### src/rtl/ima_adpcm_pkg.sv
// IMA ADPCM shared types, tables and helpers.
// Used by both the encoder and the decoder.
package ima_adpcm_pkg;

  typedef logic signed [15:0] sample_t;
  typedef logic [3:0]         nibble_t;
  typedef logic [6:0]         index_t;
  typedef logic [14:0]        step_t;

  localparam int IMA_MAX_INDEX = 88;

  localparam step_t IMA_STEP_TABLE [89] = '{
    15'd7,     15'd8,     15'd9,     15'd10,
    15'd11,    15'd12,    15'd13,    15'd14,
    15'd16,    15'd17,    15'd19,    15'd21,
    15'd23,    15'd25,    15'd28,    15'd31,
    15'd34,    15'd37,    15'd41,    15'd45,
    15'd50,    15'd55,    15'd60,    15'd66,
    15'd73,    15'd80,    15'd88,    15'd97,
    15'd107,   15'd118,   15'd130,   15'd143,
    15'd157,   15'd173,   15'd190,   15'd209,
    15'd230,   15'd253,   15'd279,   15'd307,
    15'd337,   15'd371,   15'd408,   15'd449,
    15'd494,   15'd544,   15'd598,   15'd658,
    15'd724,   15'd796,   15'd876,   15'd963,
    15'd1060,  15'd1166,  15'd1282,  15'd1411,
    15'd1552,  15'd1707,  15'd1878,  15'd2066,
    15'd2272,  15'd2499,  15'd2749,  15'd3024,
    15'd3327,  15'd3660,  15'd4026,  15'd4428,
    15'd4871,  15'd5358,  15'd5894,  15'd6484,
    15'd7132,  15'd7845,  15'd8630,  15'd9493,
    15'd10442, 15'd11487, 15'd12635, 15'd13899,
    15'd15289, 15'd16818, 15'd18500, 15'd20350,
    15'd22385, 15'd24623, 15'd27086, 15'd29794,
    15'd32767
  };

  // Indexed by magnitude only; the sign bit
  // does not affect the index adjustment.
  localparam logic signed [4:0] IMA_INDEX_TABLE [8] = '{
    -5'sd1, -5'sd1, -5'sd1, -5'sd1,
    5'sd2,  5'sd4,  5'sd6,  5'sd8
  };

  function automatic sample_t sat16(
    input logic signed [16:0] v
  );
    if (v > 17'sd32767)
      return 16'sh7FFF;
    else if (v < -17'sd32768)
      return 16'sh8000;
    else
      return v[15:0];
  endfunction

endpackage

### src/rtl/ima_adpcm_if.sv
// Packet-framed PCM in / ADPCM nibble out bundle.
// master drives samples, slave is the encoder.
interface ima_adpcm_if;
  import ima_adpcm_pkg::*;

  logic    sop;
  logic    eop;
  sample_t sample_i;
  logic    valid_o;
  logic    sop_o;
  logic    eop_o;
  nibble_t coded_o;
  sample_t recon_o;

  modport master (
    output sop, eop, sample_i,
    input  valid_o, sop_o, eop_o,
    input  coded_o, recon_o
  );

  modport slave (
    input  sop, eop, sample_i,
    output valid_o, sop_o, eop_o,
    output coded_o, recon_o
  );

endinterface

### src/rtl/ima_adpcm_step_ctrl.sv
// Index adaptation with clamp and step lookup.
// Purely combinational, shared with the decoder.
module ima_adpcm_step_ctrl
  import ima_adpcm_pkg::*;
(
  input  index_t     idx,
  input  logic [2:0] mag,
  output index_t     idx_next,
  output step_t      step_next
);

  logic signed [4:0] adj;
  logic signed [7:0] sum;

  always_comb begin
    adj = IMA_INDEX_TABLE[mag];
    sum = $signed({1'b0, idx})
        + $signed({{3{adj[4]}}, adj});
    if (sum[7])
      idx_next = '0;
    else if (sum > 8'sd88)
      idx_next = index_t'(IMA_MAX_INDEX);
    else
      idx_next = sum[6:0];
    step_next = IMA_STEP_TABLE[idx_next];
  end

endmodule

### src/rtl/ima_adpcm_encoder.sv
// Streaming IMA ADPCM encoder, one sample/clock,
// two-register latency with sop/eop alignment.
module ima_adpcm_encoder
  import ima_adpcm_pkg::*;
(
  input logic        clk,
  input logic        rst,
  ima_adpcm_if.slave bus
);

  logic    in_pkt;
  logic    accept;
  logic    s1_vld;
  logic    s1_sop;
  logic    s1_eop;
  sample_t s1_smp;

  sample_t pred_q;
  index_t  idx_q;
  step_t   step_q;
  logic    valid_q;
  logic    sop_q;
  logic    eop_q;
  nibble_t coded_q;

  sample_t           pred_cur;
  index_t            idx_cur;
  step_t             step_cur;
  logic signed [16:0] diff;
  logic              sgn;
  logic [16:0]       mag_a;
  logic [16:0]       r1;
  logic [16:0]       r2;
  logic [2:0]        mag;
  logic [18:0]       prod;
  logic [15:0]       vpdiff;
  logic signed [16:0] pred_sum;
  sample_t           pred_next;
  index_t            idx_next;
  step_t             step_next;

  assign accept = bus.sop | in_pkt;

  always_ff @(posedge clk or posedge rst) begin
    if (rst) begin
      in_pkt <= 1'b0;
      s1_vld <= 1'b0;
      s1_sop <= 1'b0;
      s1_eop <= 1'b0;
      s1_smp <= '0;
    end else begin
      in_pkt <= accept & ~bus.eop;
      s1_vld <= accept;
      s1_sop <= bus.sop;
      s1_eop <= bus.eop & accept;
      s1_smp <= bus.sample_i;
    end
  end

  // Quantize and reconstruct in one cycle: this
  // loop closes through pred_q every sample.
  always_comb begin
    pred_cur = s1_sop ? '0 : pred_q;
    idx_cur  = s1_sop ? '0 : idx_q;
    step_cur = s1_sop ? IMA_STEP_TABLE[0]
                      : step_q;
    diff = $signed({s1_smp[15], s1_smp})
         - $signed({pred_cur[15], pred_cur});
    sgn   = diff[16];
    mag_a = sgn ? 17'(-diff) : 17'(diff);

    mag[2] = mag_a >= {2'b0, step_cur};
    r1 = mag[2] ? mag_a - {2'b0, step_cur}
                : mag_a;
    mag[1] = r1 >= {3'b0, step_cur[14:1]};
    r2 = mag[1] ? r1 - {3'b0, step_cur[14:1]}
                : r1;
    mag[0] = r2 >= {4'b0, step_cur[14:2]};

    prod   = {15'b0, mag, 1'b1}
           * {4'b0, step_cur};
    vpdiff = 16'(prod >> 3);
    pred_sum = sgn
      ? $signed({pred_cur[15], pred_cur})
        - $signed({1'b0, vpdiff})
      : $signed({pred_cur[15], pred_cur})
        + $signed({1'b0, vpdiff});
    pred_next = sat16(pred_sum);
  end

  ima_adpcm_step_ctrl u_step (
    .idx       (idx_cur),
    .mag       (mag),
    .idx_next  (idx_next),
    .step_next (step_next)
  );

  always_ff @(posedge clk or posedge rst) begin
    if (rst) begin
      valid_q <= 1'b0;
      sop_q   <= 1'b0;
      eop_q   <= 1'b0;
      coded_q <= '0;
      pred_q  <= '0;
      idx_q   <= '0;
      step_q  <= IMA_STEP_TABLE[0];
    end else begin
      valid_q <= s1_vld;
      sop_q   <= s1_vld & s1_sop;
      eop_q   <= s1_vld & s1_eop;
      if (s1_vld) begin
        coded_q <= {sgn, mag};
        pred_q  <= pred_next;
        idx_q   <= idx_next;
        step_q  <= step_next;
      end
    end
  end

  assign bus.valid_o = valid_q;
  assign bus.sop_o   = sop_q;
  assign bus.eop_o   = eop_q;
  assign bus.coded_o = coded_q;
  assign bus.recon_o = pred_q;

endmodule

### src/flat_wrapper.sv
// flat-port wrapper written by rule: the top's interface ports become plain ports
module ima_adpcm_encoder_flat import ima_adpcm_pkg::*;
  (clk, rst, bus_sop, bus_eop, bus_sample_i, bus_valid_o, bus_sop_o, bus_eop_o, bus_coded_o, bus_recon_o);
  ima_adpcm_if bus_i ();
  input logic clk;
  input logic rst;
  input wire logic [$bits(bus_i.sop)-1:0] bus_sop;
  input wire logic [$bits(bus_i.eop)-1:0] bus_eop;
  input wire logic [$bits(bus_i.sample_i)-1:0] bus_sample_i;
  output wire logic [$bits(bus_i.valid_o)-1:0] bus_valid_o;
  output wire logic [$bits(bus_i.sop_o)-1:0] bus_sop_o;
  output wire logic [$bits(bus_i.eop_o)-1:0] bus_eop_o;
  output wire logic [$bits(bus_i.coded_o)-1:0] bus_coded_o;
  output wire logic [$bits(bus_i.recon_o)-1:0] bus_recon_o;
  assign bus_i.sop = bus_sop;
  assign bus_i.eop = bus_eop;
  assign bus_i.sample_i = bus_sample_i;
  assign bus_valid_o = bus_i.valid_o;
  assign bus_sop_o = bus_i.sop_o;
  assign bus_eop_o = bus_i.eop_o;
  assign bus_coded_o = bus_i.coded_o;
  assign bus_recon_o = bus_i.recon_o;
  ima_adpcm_encoder u_core (.clk(clk), .rst(rst), .bus(bus_i));
endmodule
### config.mk
export PLATFORM = ihp-sg13g2
export DESIGN_NAME = ima_adpcm_encoder_flat
export DESIGN_NICKNAME = d
export VERILOG_FILES = /design/src/rtl/ima_adpcm_pkg.sv /design/src/rtl/ima_adpcm_if.sv /design/src/rtl/ima_adpcm_step_ctrl.sv /design/src/rtl/ima_adpcm_encoder.sv /design/src/flat_wrapper.sv
export SDC_FILE = /design/constraint.sdc
export NUM_CORES = 1
export LEC_CHECK = 0
export ABC_AREA = 1
export BUFFER_PORTS_ARGS = -buffer_cell sg13g2_buf_1
export CAP_MARGIN = 20
export CORE_UTILIZATION = 57
export CTS_CLUSTER_SIZE = 4
export DETAILED_ROUTE_END_ITERATION = 12
export PLACE_DENSITY_LB_ADDON = 0.1
export SLEW_MARGIN = 20
export SYNTH_ARGS = -nofsm -noshare
export SYNTH_HDL_FRONTEND = slang
export SYNTH_SLANG_ARGS = --single-unit
### constraint.sdc
create_clock -name clk -period 13 [get_ports clk]
set_input_delay 2.6 -clock clk [delete_from_list [all_inputs] [get_ports clk]]
set_output_delay 2.6 -clock clk [all_outputs]
set_load 0.05 [all_outputs]
# Word level (Yosys, flattened, before mapping)
# Memory sizes are Yosys's and may differ from the RTL's. A register that Yosys moved wholly into a read port is not among the register bits.
# Cells that the tools add are included.
dict set report op_classes {
  mux 13
  multipliers 1
  magnitude_cmp 7
  n_bitwise 8
  addsub 7
}
# op count
set op_table {}
lappend op_table {{17-bit two-way mux} 4}
lappend op_table {{16-bit two-way mux} 3}
lappend op_table {{7-bit two-way mux} 3}
lappend op_table {{4-bit by 15-bit multiplier with 19-bit output} 1}
lappend op_table {{16-bit by 17-bit adder with 17-bit output} 1}
lappend op_table {{17-bit by 13-bit >= comparator with 1-bit output} 1}
lappend op_table {{17-bit by 14-bit >= comparator with 1-bit output} 1}
lappend op_table {{17-bit by 15-bit >= comparator with 1-bit output} 1}
lappend op_table {{17-bit by 16-bit > comparator with 1-bit output (second input constant)} 1}
lappend op_table {{17-bit by 16-bit < comparator with 1-bit output (second input constant)} 1}
lappend op_table {{17-bit negation} 1}
lappend op_table {{16-bit by 16-bit subtractor with 17-bit output} 1}
lappend op_table {{16-bit by 17-bit subtractor with 17-bit output} 1}
lappend op_table {{17-bit by 14-bit subtractor with 17-bit output} 1}
lappend op_table {{17-bit by 15-bit subtractor with 17-bit output} 1}
lappend op_table {{15-bit two-way mux} 1}
lappend op_table {{5-bit two-way mux} 2}
lappend op_table {{8-bit by 5-bit adder with 8-bit output} 1}
lappend op_table {{8-bit > comparator (second input constant)} 1}
lappend op_table {{7-bit inverter with 8-bit output} 1}
lappend op_table {{1-bit bitwise AND} 4}
lappend op_table {{4-bit >= comparator (second input constant)} 1}
lappend op_table {{3-bit inverter with 4-bit output} 1}
lappend op_table {{1-bit inverter} 1}
lappend op_table {{1-bit bitwise OR} 1}
dict set report totals {
  elab_cells 49
  memories 2
  out_inout_bits 23
  in_bits 20
  reg_bits 50
  mem_bits_ro 1960
}
# memory depth word_bits read_ports rd_clocked_by_memory_dff write_ports line_no
set memory_table {}
lappend memory_table {{(name not given)} 128 15 1 1 0 ima_adpcm_step_ctrl.sv:25} ;# step_next = IMA_STEP_TABLE[idx_next];
lappend memory_table {{(name not given)} 8 5 1 0 0 ima_adpcm_step_ctrl.sv:16} ;# adj = IMA_INDEX_TABLE[mag];

# Depth between registers and ports, before layout
# Gate-level depths: netlist of the first run.
dict set report depth {
  ltp_word 18
  ltp_mapped 124
  mapped_depth_nobuf 119
}

# Hierarchy
# From an unflattened synthesis of the first run, not the netlist that was laid out.
dict set report unflattened {
  hier_cells 1636
  area_unflattened_um2 17024.2
}
# module n_inst cells_per_inst area_each_um2 seq_area_each_um2
set modules_own_cells {}
lappend modules_own_cells {ima_adpcm_encoder 1 1300 14235.6 3184.3}
lappend modules_own_cells {ima_adpcm_step_ctrl 1 336 2788.6 0.0}

# Worst setup path before layout of the first run
# No wires, ideal clock.
dict set report synth_timing {
  path_kind {register -> register}
  startpoint {reg u_core.pred_q[0] (netlist: u_core.bus.recon_o[0])}
  endpoint {reg u_core.pred_q[1] (netlist: u_core.bus.recon_o[1])}
  arrival_time_ps 7809
  path_stages_with_launch 108
  path_slack_ps 5071
  setup_time_ps 120
  n_path_buf 7
  required_time_ps 12880
  cell_sequence {dfrbpq_1 > inv_1 > nor3_2 > o21ai_1 > nand2_2 > nand3_1 > nand3_1 > nand2_2 > nand2_2 > nand2_2 > nand3_1 > nand2_2 > nand2_2 > nand2_2 > nand3_1 > nand2_2 > nand2_2 > nand2_2 > [... 72 more ...] > nand2_2 > nand2_2 > nand2_2 > o21ai_1 > nand2_2 > xnor2_1 > xnor2_1 > nand2_1 > nand2_2 > nand2_1 > nand2_1 > nand2_2 > nand2_2 > nand2_1 > nand2_2 > buf_8 > nand2_1 > nand2_1}
}
dict set report synth_via {
  elab_chain_cells 15
}
# item line_no
set synth_lines {}
lappend synth_lines {{start: declaration} ima_adpcm_encoder.sv:18} ;# sample_t pred_q;
lappend synth_lines {{start signal: assignment} ima_adpcm_encoder.sv:113} ;# pred_q <= pred_next;
lappend synth_lines {{16-bit two-way mux *} ima_adpcm_encoder.sv:63} ;# pred_cur = s1_sop ? '0 : pred_q;
lappend synth_lines {{16-bit by 16-bit subtractor with 17-bit output} ima_adpcm_encoder.sv:68} ;# - $signed({pred_cur[15], pred_cur});
lappend synth_lines {{17-bit negation} ima_adpcm_encoder.sv:70} ;# mag_a = sgn ? 17'(-diff) : 17'(diff);
lappend synth_lines {{17-bit two-way mux} ima_adpcm_encoder.sv:70}
lappend synth_lines {{17-bit by 15-bit subtractor with 17-bit output / 17-bit by 15-bit >= comparator with 1-bit output (equally long branches)} {ima_adpcm_encoder.sv:73, ima_adpcm_encoder.sv:72}}
lappend synth_lines {{17-bit two-way mux} ima_adpcm_encoder.sv:73} ;# r1 = mag[2] ? mag_a - {2'b0, step_cur}
lappend synth_lines {{17-bit by 14-bit subtractor with 17-bit output / 17-bit by 14-bit >= comparator with 1-bit output (equally long branches)} {ima_adpcm_encoder.sv:76, ima_adpcm_encoder.sv:75}}
lappend synth_lines {{17-bit two-way mux} ima_adpcm_encoder.sv:76} ;# r2 = mag[1] ? r1 - {3'b0, step_cur[14:1]}
lappend synth_lines {{17-bit by 13-bit >= comparator with 1-bit output} ima_adpcm_encoder.sv:78} ;# mag[0] = r2 >= {4'b0, step_cur[14:2]};
lappend synth_lines {{4-bit by 15-bit multiplier with 19-bit output} ima_adpcm_encoder.sv:81} ;# * {4'b0, step_cur};
lappend synth_lines {{16-bit by 17-bit adder with 17-bit output / 16-bit by 17-bit subtractor with 17-bit output (equally long branches)} {ima_adpcm_encoder.sv:87, ima_adpcm_encoder.sv:85}}
lappend synth_lines {{17-bit two-way mux *} ima_adpcm_encoder.sv:84} ;# ? $signed({pred_cur[15], pred_cur})
lappend synth_lines {{17-bit by 16-bit < comparator with 1-bit output} ima_adpcm_pkg.sv:50} ;# else if (v < -17'sd32768)
lappend synth_lines {{16-bit two-way mux} ima_adpcm_pkg.sv:50}
lappend synth_lines {{16-bit two-way mux *} ima_adpcm_pkg.sv:48} ;# if (v > 17'sd32767)
# Every way passes the cells marked *; elsewhere a longest branch is shown, timed or not.
# A chain may end at the register's enable or synchronous reset.

# Final worst setup path of the first run
dict set report layout_timing {
  startpoint {reg u_core.s1_sop}
  endpoint {reg u_core.pred_q[1] (netlist: u_core.bus.recon_o[1])}
}
dict set report layout_via {
  elab_chain_cells 15
}
# item line_no
set layout_lines {}
lappend layout_lines {{start: declaration} ima_adpcm_encoder.sv:14} ;# logic s1_sop;
lappend layout_lines {{start signal: assignment} ima_adpcm_encoder.sv:54} ;# s1_sop <= bus.sop;
lappend layout_lines {{16-bit two-way mux} ima_adpcm_encoder.sv:63}
lappend layout_lines {{16-bit by 16-bit subtractor with 17-bit output} ima_adpcm_encoder.sv:68}
lappend layout_lines {{17-bit negation} ima_adpcm_encoder.sv:70}
lappend layout_lines {{17-bit two-way mux} ima_adpcm_encoder.sv:70}
lappend layout_lines {{17-bit by 15-bit subtractor with 17-bit output / 17-bit by 15-bit >= comparator with 1-bit output (equally long branches)} {ima_adpcm_encoder.sv:73, ima_adpcm_encoder.sv:72}}
lappend layout_lines {{17-bit two-way mux} ima_adpcm_encoder.sv:73}
lappend layout_lines {{17-bit by 14-bit subtractor with 17-bit output / 17-bit by 14-bit >= comparator with 1-bit output (equally long branches)} {ima_adpcm_encoder.sv:76, ima_adpcm_encoder.sv:75}}
lappend layout_lines {{17-bit two-way mux} ima_adpcm_encoder.sv:76}
lappend layout_lines {{17-bit by 13-bit >= comparator with 1-bit output} ima_adpcm_encoder.sv:78}
lappend layout_lines {{4-bit by 15-bit multiplier with 19-bit output} ima_adpcm_encoder.sv:81}
lappend layout_lines {{16-bit by 17-bit adder with 17-bit output / 16-bit by 17-bit subtractor with 17-bit output (equally long branches)} {ima_adpcm_encoder.sv:87, ima_adpcm_encoder.sv:85}}
lappend layout_lines {{17-bit two-way mux *} ima_adpcm_encoder.sv:84}
lappend layout_lines {{17-bit by 16-bit < comparator with 1-bit output} ima_adpcm_pkg.sv:50}
lappend layout_lines {{16-bit two-way mux} ima_adpcm_pkg.sv:50}
lappend layout_lines {{16-bit two-way mux *} ima_adpcm_pkg.sv:48}
# Marks and branches as above.

==> run metrics, run 1 <==
IO Count=43; vias in the first global route=between 9,000 and 10,000; largest net degree at the start of global routing=17; most common cell in the netlist=nand2_1; hold_sp=u_core.s1_eop; DR WL/cell=approximately 21 um; Avg Cell Area, Syn=around 10 um2; HP Class=flip-flop to flip-flop; prevailing post-synth register cell=dfrbpq_1; Slew Limit Fails=0; clock-pin slew on the worst setup and hold paths=about 30 ps; DR pass1 iterations=5; Synth top area share=19.1%; share of post-route cells with drive strength above 1=about 5.6%; Clock Sinks=between 60 and 70; status=finished, violations left; number of I/O port buffers=42; global placement routability congestion=0.549; Register-to-Register Path Depth=110; R2R Path End=u_core.bus.recon_o[1]; initial antenna violation count=0; compound-cell area share of the yosys netlist=around an eighth; post-CTS resize count=0; Max FO, Critical Path=8; XOR/XNOR Fraction of Synth Area=between 10% and 20%; main combinational cell family by area after synthesis=simple AND/OR/NAND/NOR gates; CORE AREA=approximately 28,000 um2; CP Launch Type=flip-flop; crit end category=flip-flop; reg-to-reg startpoint=u_core.s1_sop; unrepaired setup endpoints after global routing=false; Final Hold Viols=0; GRT Overall Usage=11.3%; top post-synthesis cells by area=dfrbpq_1 19%, nand2_1 16%, nor2_1 10%; Setup Crit Path Kind=flip-flop to flip-flop; final period utilization=about 77%; synth warn=1; sequential area share after synthesis=a little under a fifth; Simple-Gate Fraction of Synth Area=between 40% and 50%; via count=between 9,000 and 10,000; post-DP HPWL=~30 mm; total gr overflow=0; # H-tree levels=4; register-to-register setup slack=roughly 3000 ps; Root Buffer=buf_8; die area=roughly 42,000 um2; first-pass GRT wire length=approximately 57 mm; # rows=44; failing checks=fanout limit; detailed-route DRC error count=0; cells after synthesis=approximately 1,600; Worst-Skew Late Latency=~290 ps; Worst Tran Pin Value=between 400 and 500 ps; CTS max path bufs=2; most frequent cells after synthesis=365 x nand2_1, 231 x nor2_1, 193 x inv_1, 104 x a21oi_1, 100 x nand3_1; critical path arrival=about 10,000 ps; synthesized flop and latch total=65; post-synthesis cell area=about 17,000 um2; Vert. Die Dim=206 um; worst hold endpoint=u_core.bus.eop_o; Unique masters post-synth=36; hold_buf cts=0; initial drt markers=715; Synth area leader=dfrbpq_1; n_taps=0; final setup violation count=0; Slowest-stage cell, CP=dfrbpq_1; max-fanout violation count=1; fmax=about 100 MHz; Tmin final=around 10,000 ps; # diodes=0; setup tns final=0 ps; Layout Skew=9.28 ps; Via density=roughly 5.9; CTS tree=built; starting density of the core=about three fifths; area added between synthesis and finish=6.28%; number of max-cap violations=0; number of nets in the layout=1,704; Die Wd=206 um; slew margin rel.=a little over 80%; postcts setup bufs=0; mux share of post-synthesis cell area=less than 1%; CTS buffer count=17; antenna violation net count after detailed routing=0; Hold Crit Depth=2; Worst Path Required=13,170 ps; Most Frequent Cell on Critical Path=nand2_2; Synth Net Count=approximately 1,600; final wirelength=about 36 mm; worst stage delay on the critical path=about 300 ps
## cells by family after synthesis
logic type | count (synthesis)
flip-flops | 65
buffers and inverters | 245
XOR/XNOR | 148
AO/OA/AOI/OAI | 226
AND/OR/NAND/NOR | 922
multiplexers | 1
## per-stage QoR
step	worst slack [ps]	instances	hold WS (ps)	cell area (um2)	util [%]
2_1_floorplan	5070	1607	192	16700	-
3_3_place_gp	3360	1665	246	16900	59.5
3_5_place_dp	3020	1665	255	16900	59.5
4_1_cts	2960	1697	264	17700	62.4
5_1_grt	1670	1697	269	17700	62.4
6_report	2970	1697	259	17700	62.4
## cell usage in the layout, fill, tap and decap left out, types with 56 or more instances in the layout
| master | synthesis | layout |
|---|---|---|
| o21ai_1 | 68 | 68 |
| nand2_2 | 63 | 63 |
| dfrbpq_1 | 65 | 65 |
| xnor2_1 | 97 | 97 |
| a21oi_1 | 104 | 104 |
| nand3_1 | 100 | 100 |
| nand2_1 | 365 | 365 |
| nor2b_1 | 56 | 56 |
| buf_1 | 29 | 106 |
| nor2_1 | 231 | 231 |
| inv_1 | 193 | 208 |
## worst max-delay path: cells and delay by family, from the launching register on
kind / cells / cell delay, ps
AO/OA/AOI/OAI: 3 / 470
XOR/XNOR: 7 / 1190
buffers and inverters: 8 / 1130
flip-flops: 1 / 300
AND/OR/NAND/NOR: 92 / 6860
## state kept, by name (all words and copies together), names as in the netlist
signal	cells
u_core.bus.recon_o	16
u_core.s1_smp	16
u_core.step_q	15
u_core.idx_q	7
u_core.bus.coded_o	4
u_core.bus.eop_o	1
u_core.bus.sop_o	1
u_core.bus.valid_o	1
u_core.in_pkt	1
u_core.s1_eop	1
u_core.s1_sop	1
u_core.s1_vld	1
## worst max-delay path by stage
stage	from	end	slack, ps	cells past startpoint
after CTS	u_core.s1_sop	u_core.bus.recon_o[1]	2960	104
after detailed placement	u_core.s1_sop	u_core.bus.recon_o[1]	3020	104
final	u_core.s1_sop	u_core.bus.recon_o[1]	2970	110
after global routing	u_core.s1_sop	u_core.bus.recon_o[1]	1670	107
after floorplan	u_core.bus.recon_o[0]	u_core.bus.recon_o[1]	5070	107
after global placement	u_core.s1_sop	u_core.bus.recon_o[2]	3360	105
## layer usage
metal / share of wire, % / wire length [um] / vias up / track usage, %
Metal1: - / - / 5243 / -
Metal2: 50 / 18100 / 4342 / 28.2
Metal3: 43 / 15300 / 358 / 17.4
Metal5: 0.14 / 49 / - / 0
Metal4: 6.8 / 2430 / 7 / 0.814
## cell type report
cell class	count	area, um2
timing repair buffer	106	769
inverter	197	1090
fill	1656	10700
sequential	65	3180
multi-input combinational	1297	11900
clock inverter	15	81.6
clock buffer	17	749
Power of run 1 is not shown: default switching activity piles up to over one toggle a cycle in this logic, so the estimate is an artifact.
==> run 2, diff against run 1 <==
Settings changed: ABC_AREA 1 to 0.
Clock period 13 ns to 8.26 ns, I/O delays scaled along.
==> run metrics, run 2 <==
status=finished, violations left; failing checks=fanout limit, setup timing; DR WL Metal4=just over 10 mm; share of post-route cells with drive strength above 1=approximately a tenth; HP Class=flip-flop to flip-flop; Register-to-Register Path Depth=69; Avg Cell Area, Syn=about 11 um2; placed cells=between 3,000 and 4,000; number of I/O port buffers=42; Synth Net Count=between 2,000 and 3,000; Place WS=-513 ps; synthesized flop and latch total=65; synth warn=1; # diodes=0; CTS tree=built; CP Launch Type=flip-flop; initial drt markers=~2,400; Worst Tran Pin Value=458 ps; sequential area share after synthesis=about a tenth; Worst Path Required=8430 ps; register-to-register setup slack=-550 ps; Die Wd=between 200 and 300 um; hold slack final=about 280 ps; Clock Sinks=65; Via density=between 6 and 7; Metal2 Wirelength=41.2 mm; CORE AREA=roughly 53,000 um2; most common cell in the netlist=nand2_1; number of nets in the layout=about 3,400; GRT Overall Usage=between 10% and 20%; hold_buf cts=0; Slew Limit Fails=0; number of max-cap violations=0; final wirelength=between 90 and 100 mm; DR WL/cell=26.8 um; CTS max path bufs=2; Most Frequent Cell on Critical Path=buf_2; total gr overflow=0; n_taps=0; most frequent cells after synthesis=291 x nand2_1, 250 x nor2_1, 246 x o21ai_1, 212 x a21oi_1, 192 x buf_1; Final Hold Viols=0; # rows=slightly above 60; commonest non-fill, non-tap cell in the layout=buf_1; # H-tree levels=4; die area=71,500 um2; slew margin rel.=approximately four fifths; Tmin final=around 9000 ps; Unique masters post-synth=40; global placement routability congestion=~0.57; starting density of the core=approximately 58%; via count=about 23,000; Setup Crit Path Kind=flip-flop to flip-flop; cells after synthesis=about 2,800; post-synthesis cell area=~31,000 um2; worst stage delay on the critical path=270 ps; unrepaired setup endpoints after global routing=true; crit end category=flip-flop; post-DP HPWL=73.0 mm; critical path arrival=8980 ps; Max FO, Critical Path=8; Root Buffer=buf_8; top post-synthesis cells by area=dfrbpq_1 10%, o21ai_1 7.2%, nand2_1 6.9%; worst setup path endpoint=u_core.bus.recon_o[4]; DR pass1 iterations=7; first-pass GRT wire length=~140 mm; setup ws final=-552 ps; final setup violation count=16; antenna violation net count after detailed routing=0; Worst-Skew Late Latency=~300 ps; R2R Path End=u_core.bus.recon_o[4]; Layout Skew=roughly 16 ps; fin cells=approximately 3,400; IO Count=between 40 and 50; Synth top area share=between 10% and 20%; CP startpoint=u_core.s1_sop; Fillers=between 2,000 and 3,000; reg-to-reg startpoint=u_core.s1_sop; Metal3 WL=roughly 40 mm; clock-pin slew on the worst setup and hold paths=approximately 30 ps; most frequent cells in the layout=833 x buf_1, 284 x nand2_1, 246 x o21ai_1; vias in the first global route=about 21,000; setup tns final=-8040 ps; Vert. Die Dim=approximately 270 um; detailed-route DRC error count=0; prevailing post-synth register cell=dfrbpq_1; CTS buffer count=17; max-fanout violation count=1; final period utilization=107%; largest net degree at the start of global routing=17; initial antenna violation count=0; area added between synthesis and finish=16.9%; Synth area leader=dfrbpq_1; fmax=113 MHz; Slowest-stage cell, CP=and4_2
[run 2: cell types whose count changed in the layout (fill, tap and decap cells not counted), moves of 57 or more]
cell / delta
a21oi_1: +90
a221oi_1: +108
and2_1: +57
buf_1: +727
buf_2: +125
inv_1: -139
nand2_1: -81
nor3_1: +71
o21ai_1: +178
[run 2: cell type report]
cell class / count / area, um2 / area share, %
flip-flops and latches: 65 / 3200 / 8.89
clock inverters: 15 / 81.6 / 0.227
inverters: 58 / 327 / 0.907
multi-input cells: 2254 / 23600 / 65.6
repair buffers: 1000 / 8030 / 22.3
clock buffers: 17 / 749 / 2.08
[run 2: repair_timing]
| action | in CTS | in global routing |
|---|---|---|
| gates resized for setup | 89 | 94 |
| endpoints found under the hold margin | 0 | 0 |
| setup buffers | 140 | 81 |
| pin swaps | 130 | 163 |
| endpoints found under the setup margin | 16 | 30 |
[run 2: kinds of logic after synthesis]
| logic type | share of synthesized area (%) |
|---|---|
| buf+inv | 14.7 |
| flops | 10.3 |
| simple gates | 38.5 |
| compound gates | 25.1 |
| mux | 3.12 |
| xor+xnor | 8.16 |
[run 2: worst min path at each step]
stage / slack (ps) / to / from / depth (start not counted)
after floorplan: 200 / u_core.bus.valid_o / u_core.s1_vld / 0
after global placement: 260 / u_core.bus.eop_o / u_core.s1_eop / 1
after detailed placement: 270 / u_core.bus.eop_o / u_core.s1_eop / 1
after CTS: 280 / u_core.bus.valid_o / u_core.s1_vld / 0
after global routing: 310 / u_core.bus.valid_o / u_core.s1_vld / 0
final: 280 / u_core.bus.eop_o / u_core.s1_eop / 1
[run 2: per-stage QoR]
stage               utilization, %  instance area, um2
finish                        67.3               36000
global route                  67.3               36000
CTS                           65.4               34900
detailed placement            61.0               32600
global placement              61.0               32600
floorplan                        -               30800
[run 2: routing by layer]
metal / vias up / global-route usage, % / part of all wire [%]
Metal3: 1607 / 25.0 / 43
Metal4: 47 / 1.12 / 11
Metal1: 11040 / - / -
Metal2: 10690 / 39.3 / 45
Metal5: - / 0 / 0.39
[run 2: worst max-delay path, delay by kind of cell (launching register included)]
kind	cells	cell delay, ps
simple gates	24	3290
mux	3	480
flops	1	230
buf+inv	24	2590
xor+xnor	1	160
compound gates	17	1950
Power of run 2 is left out for the same reason.
==> run 3, diff against run 2 <==
Settings changed: SKIP_LAST_GASP set to 1.
==> run metrics, run 3 (synthesis gave the netlist of run 2 again) <==
placed cells=between 3,000 and 4,000; # H-tree levels=4; crit end category=flip-flop; die area=between 70,000 and 80,000 um2; critical path arrival=around 9000 ps; CORE AREA=53,500 um2; DR WL Metal4=roughly 10 mm; Clock Sinks=65; final wirelength=a little over 90 mm; # rows=between 60 and 70; HP Class=flip-flop to flip-flop; final setup violation count=16; global placement routability congestion=between 0.5 and 0.6; post-DP HPWL=between 70 and 80 mm; antenna violation net count after detailed routing=0; Via density=6.85; max-fanout violation count=1; DR pass1 iterations=5; fmax=114 MHz; most frequent cells in the layout=835 x buf_1, 284 x nand2_1, 246 x o21ai_1; Die Wd=267 um; Most Frequent Cell on Critical Path=buf_2; area occupied by multi-input gates=23,600 um2; Layout Skew=13.4 ps; via count=roughly 23,000; Final Hold Viols=0; Worst Tran Pin Value=approximately 460 ps; Worst-Skew Late Latency=~300 ps; number of I/O port buffers=42; worst stage delay on the critical path=310 ps; commonest non-fill, non-tap cell in the layout=buf_1; setup tns final=-7820 ps; Metal2 Wirelength=approximately 41 mm; CTS max path bufs=2; Tmin final=approximately 8800 ps; Slew Limit Fails=0; initial drt markers=between 2,000 and 2,500; fin cells=about 3,400; Setup Crit Path Kind=flip-flop to flip-flop; # diodes=0; GRT Overall Usage=between 10% and 20%; Worst Path Required=about 8400 ps; Place WS=-513 ps; clock-pin slew on the worst setup and hold paths=about 30 ps; detailed-route DRC error count=0; sequential cell area=3200 um2; CTS tree=built; vias in the first global route=approximately 21,000; DR WL/cell=26.8 um; number of nets in the layout=3,416; unrepaired setup endpoints after global routing=true; Vert. Die Dim=around 270 um; slew margin rel.=about 80%; failing checks=fanout limit, setup timing; share of post-route cells with drive strength above 1=9.97%; area added between synthesis and finish=16.9%; hold slack final=278 ps; Slowest-stage cell, CP=and4_2; n_taps=0; Root Buffer=buf_8; total gr overflow=0; CP Launch Type=flip-flop; IO Count=43; number of max-cap violations=0; final period utilization=107%; CTS buffer count=17; starting density of the core=~58%; uppermost layer routed=Metal5; largest net degree at the start of global routing=17; first-pass GRT wire length=approximately 140 mm; Fillers=about 3,000; status=finished, violations left; Max FO, Critical Path=8; setup ws final=-548 ps; Metal3 WL=39.6 mm; initial antenna violation count=0
-- run 3: changes by cell type in the layout (fill, tap and decap cells not counted) --
cell   previous run  this run
buf_2           125       123
buf_1           833       835
-- run 3: what timing repair did --
action / CTS / global route
endpoints found under the setup margin: 16 / 30
hold buffers: 0 / 0
setup buffers: 140 / 81
gates cloned: 0 / 0
pin swaps: 130 / 162
resized for setup: 89 / 92
-- run 3: path summary, 6_finish.rpt --
check	from	end	slack (ps)	depth (start not counted)
setup / recovery	u_core.s1_sop	u_core.bus.recon_o[4]	-550	69
hold / removal	u_core.s1_eop	u_core.bus.eop_o	280	1
setup reg to reg	u_core.s1_sop	u_core.bus.recon_o[4]	-550	69
hold reg to reg	u_core.s1_eop	u_core.bus.eop_o	280	1
max in group asynchronous	rst	u_core.idx_q[2]	5830	5
min in group asynchronous	rst	u_core.bus.recon_o[13]	1670	2
-- run 3: critical path: cells and delay by family (launching register included) --
kind            cells  cell delay (ps)
flops               1              230
xor+xnor            1              170
compound gates     17             2070
simple gates       25             3310
buf+inv            24             2610
mux                 2              290
-- run 3: per-stage QoR --
step / instance area (um2) / util, %
finish: 36000 / 67.3
global route: 36000 / 67.3
CTS: 34900 / 65.4
detailed placement: 32600 / 61.0
global placement: 32600 / 61.0
floorplan: 30800 / -
-- run 3: routing by layer --
layer | vias to the layer above | track usage [%]
Metal2 | 10651 | 39.3
Metal3 | 1608 | 25.0
Metal5 | - | 0
Metal1 | 11036 | -
Metal4 | 43 | 1.12
-- run 3: area by class of cell --
| type | count | area share [%] |
|---|---|---|
| clock buffers | 17 | 2.08 |
| clock inverters | 15 | 0.227 |
| multi-input cells | 2254 | 65.6 |
| repair buffers | 1000 | 22.3 |
| inverters | 58 | 0.907 |
| flip-flops and latches | 65 | 8.90 |
Power of run 3 is left out for the same reason.
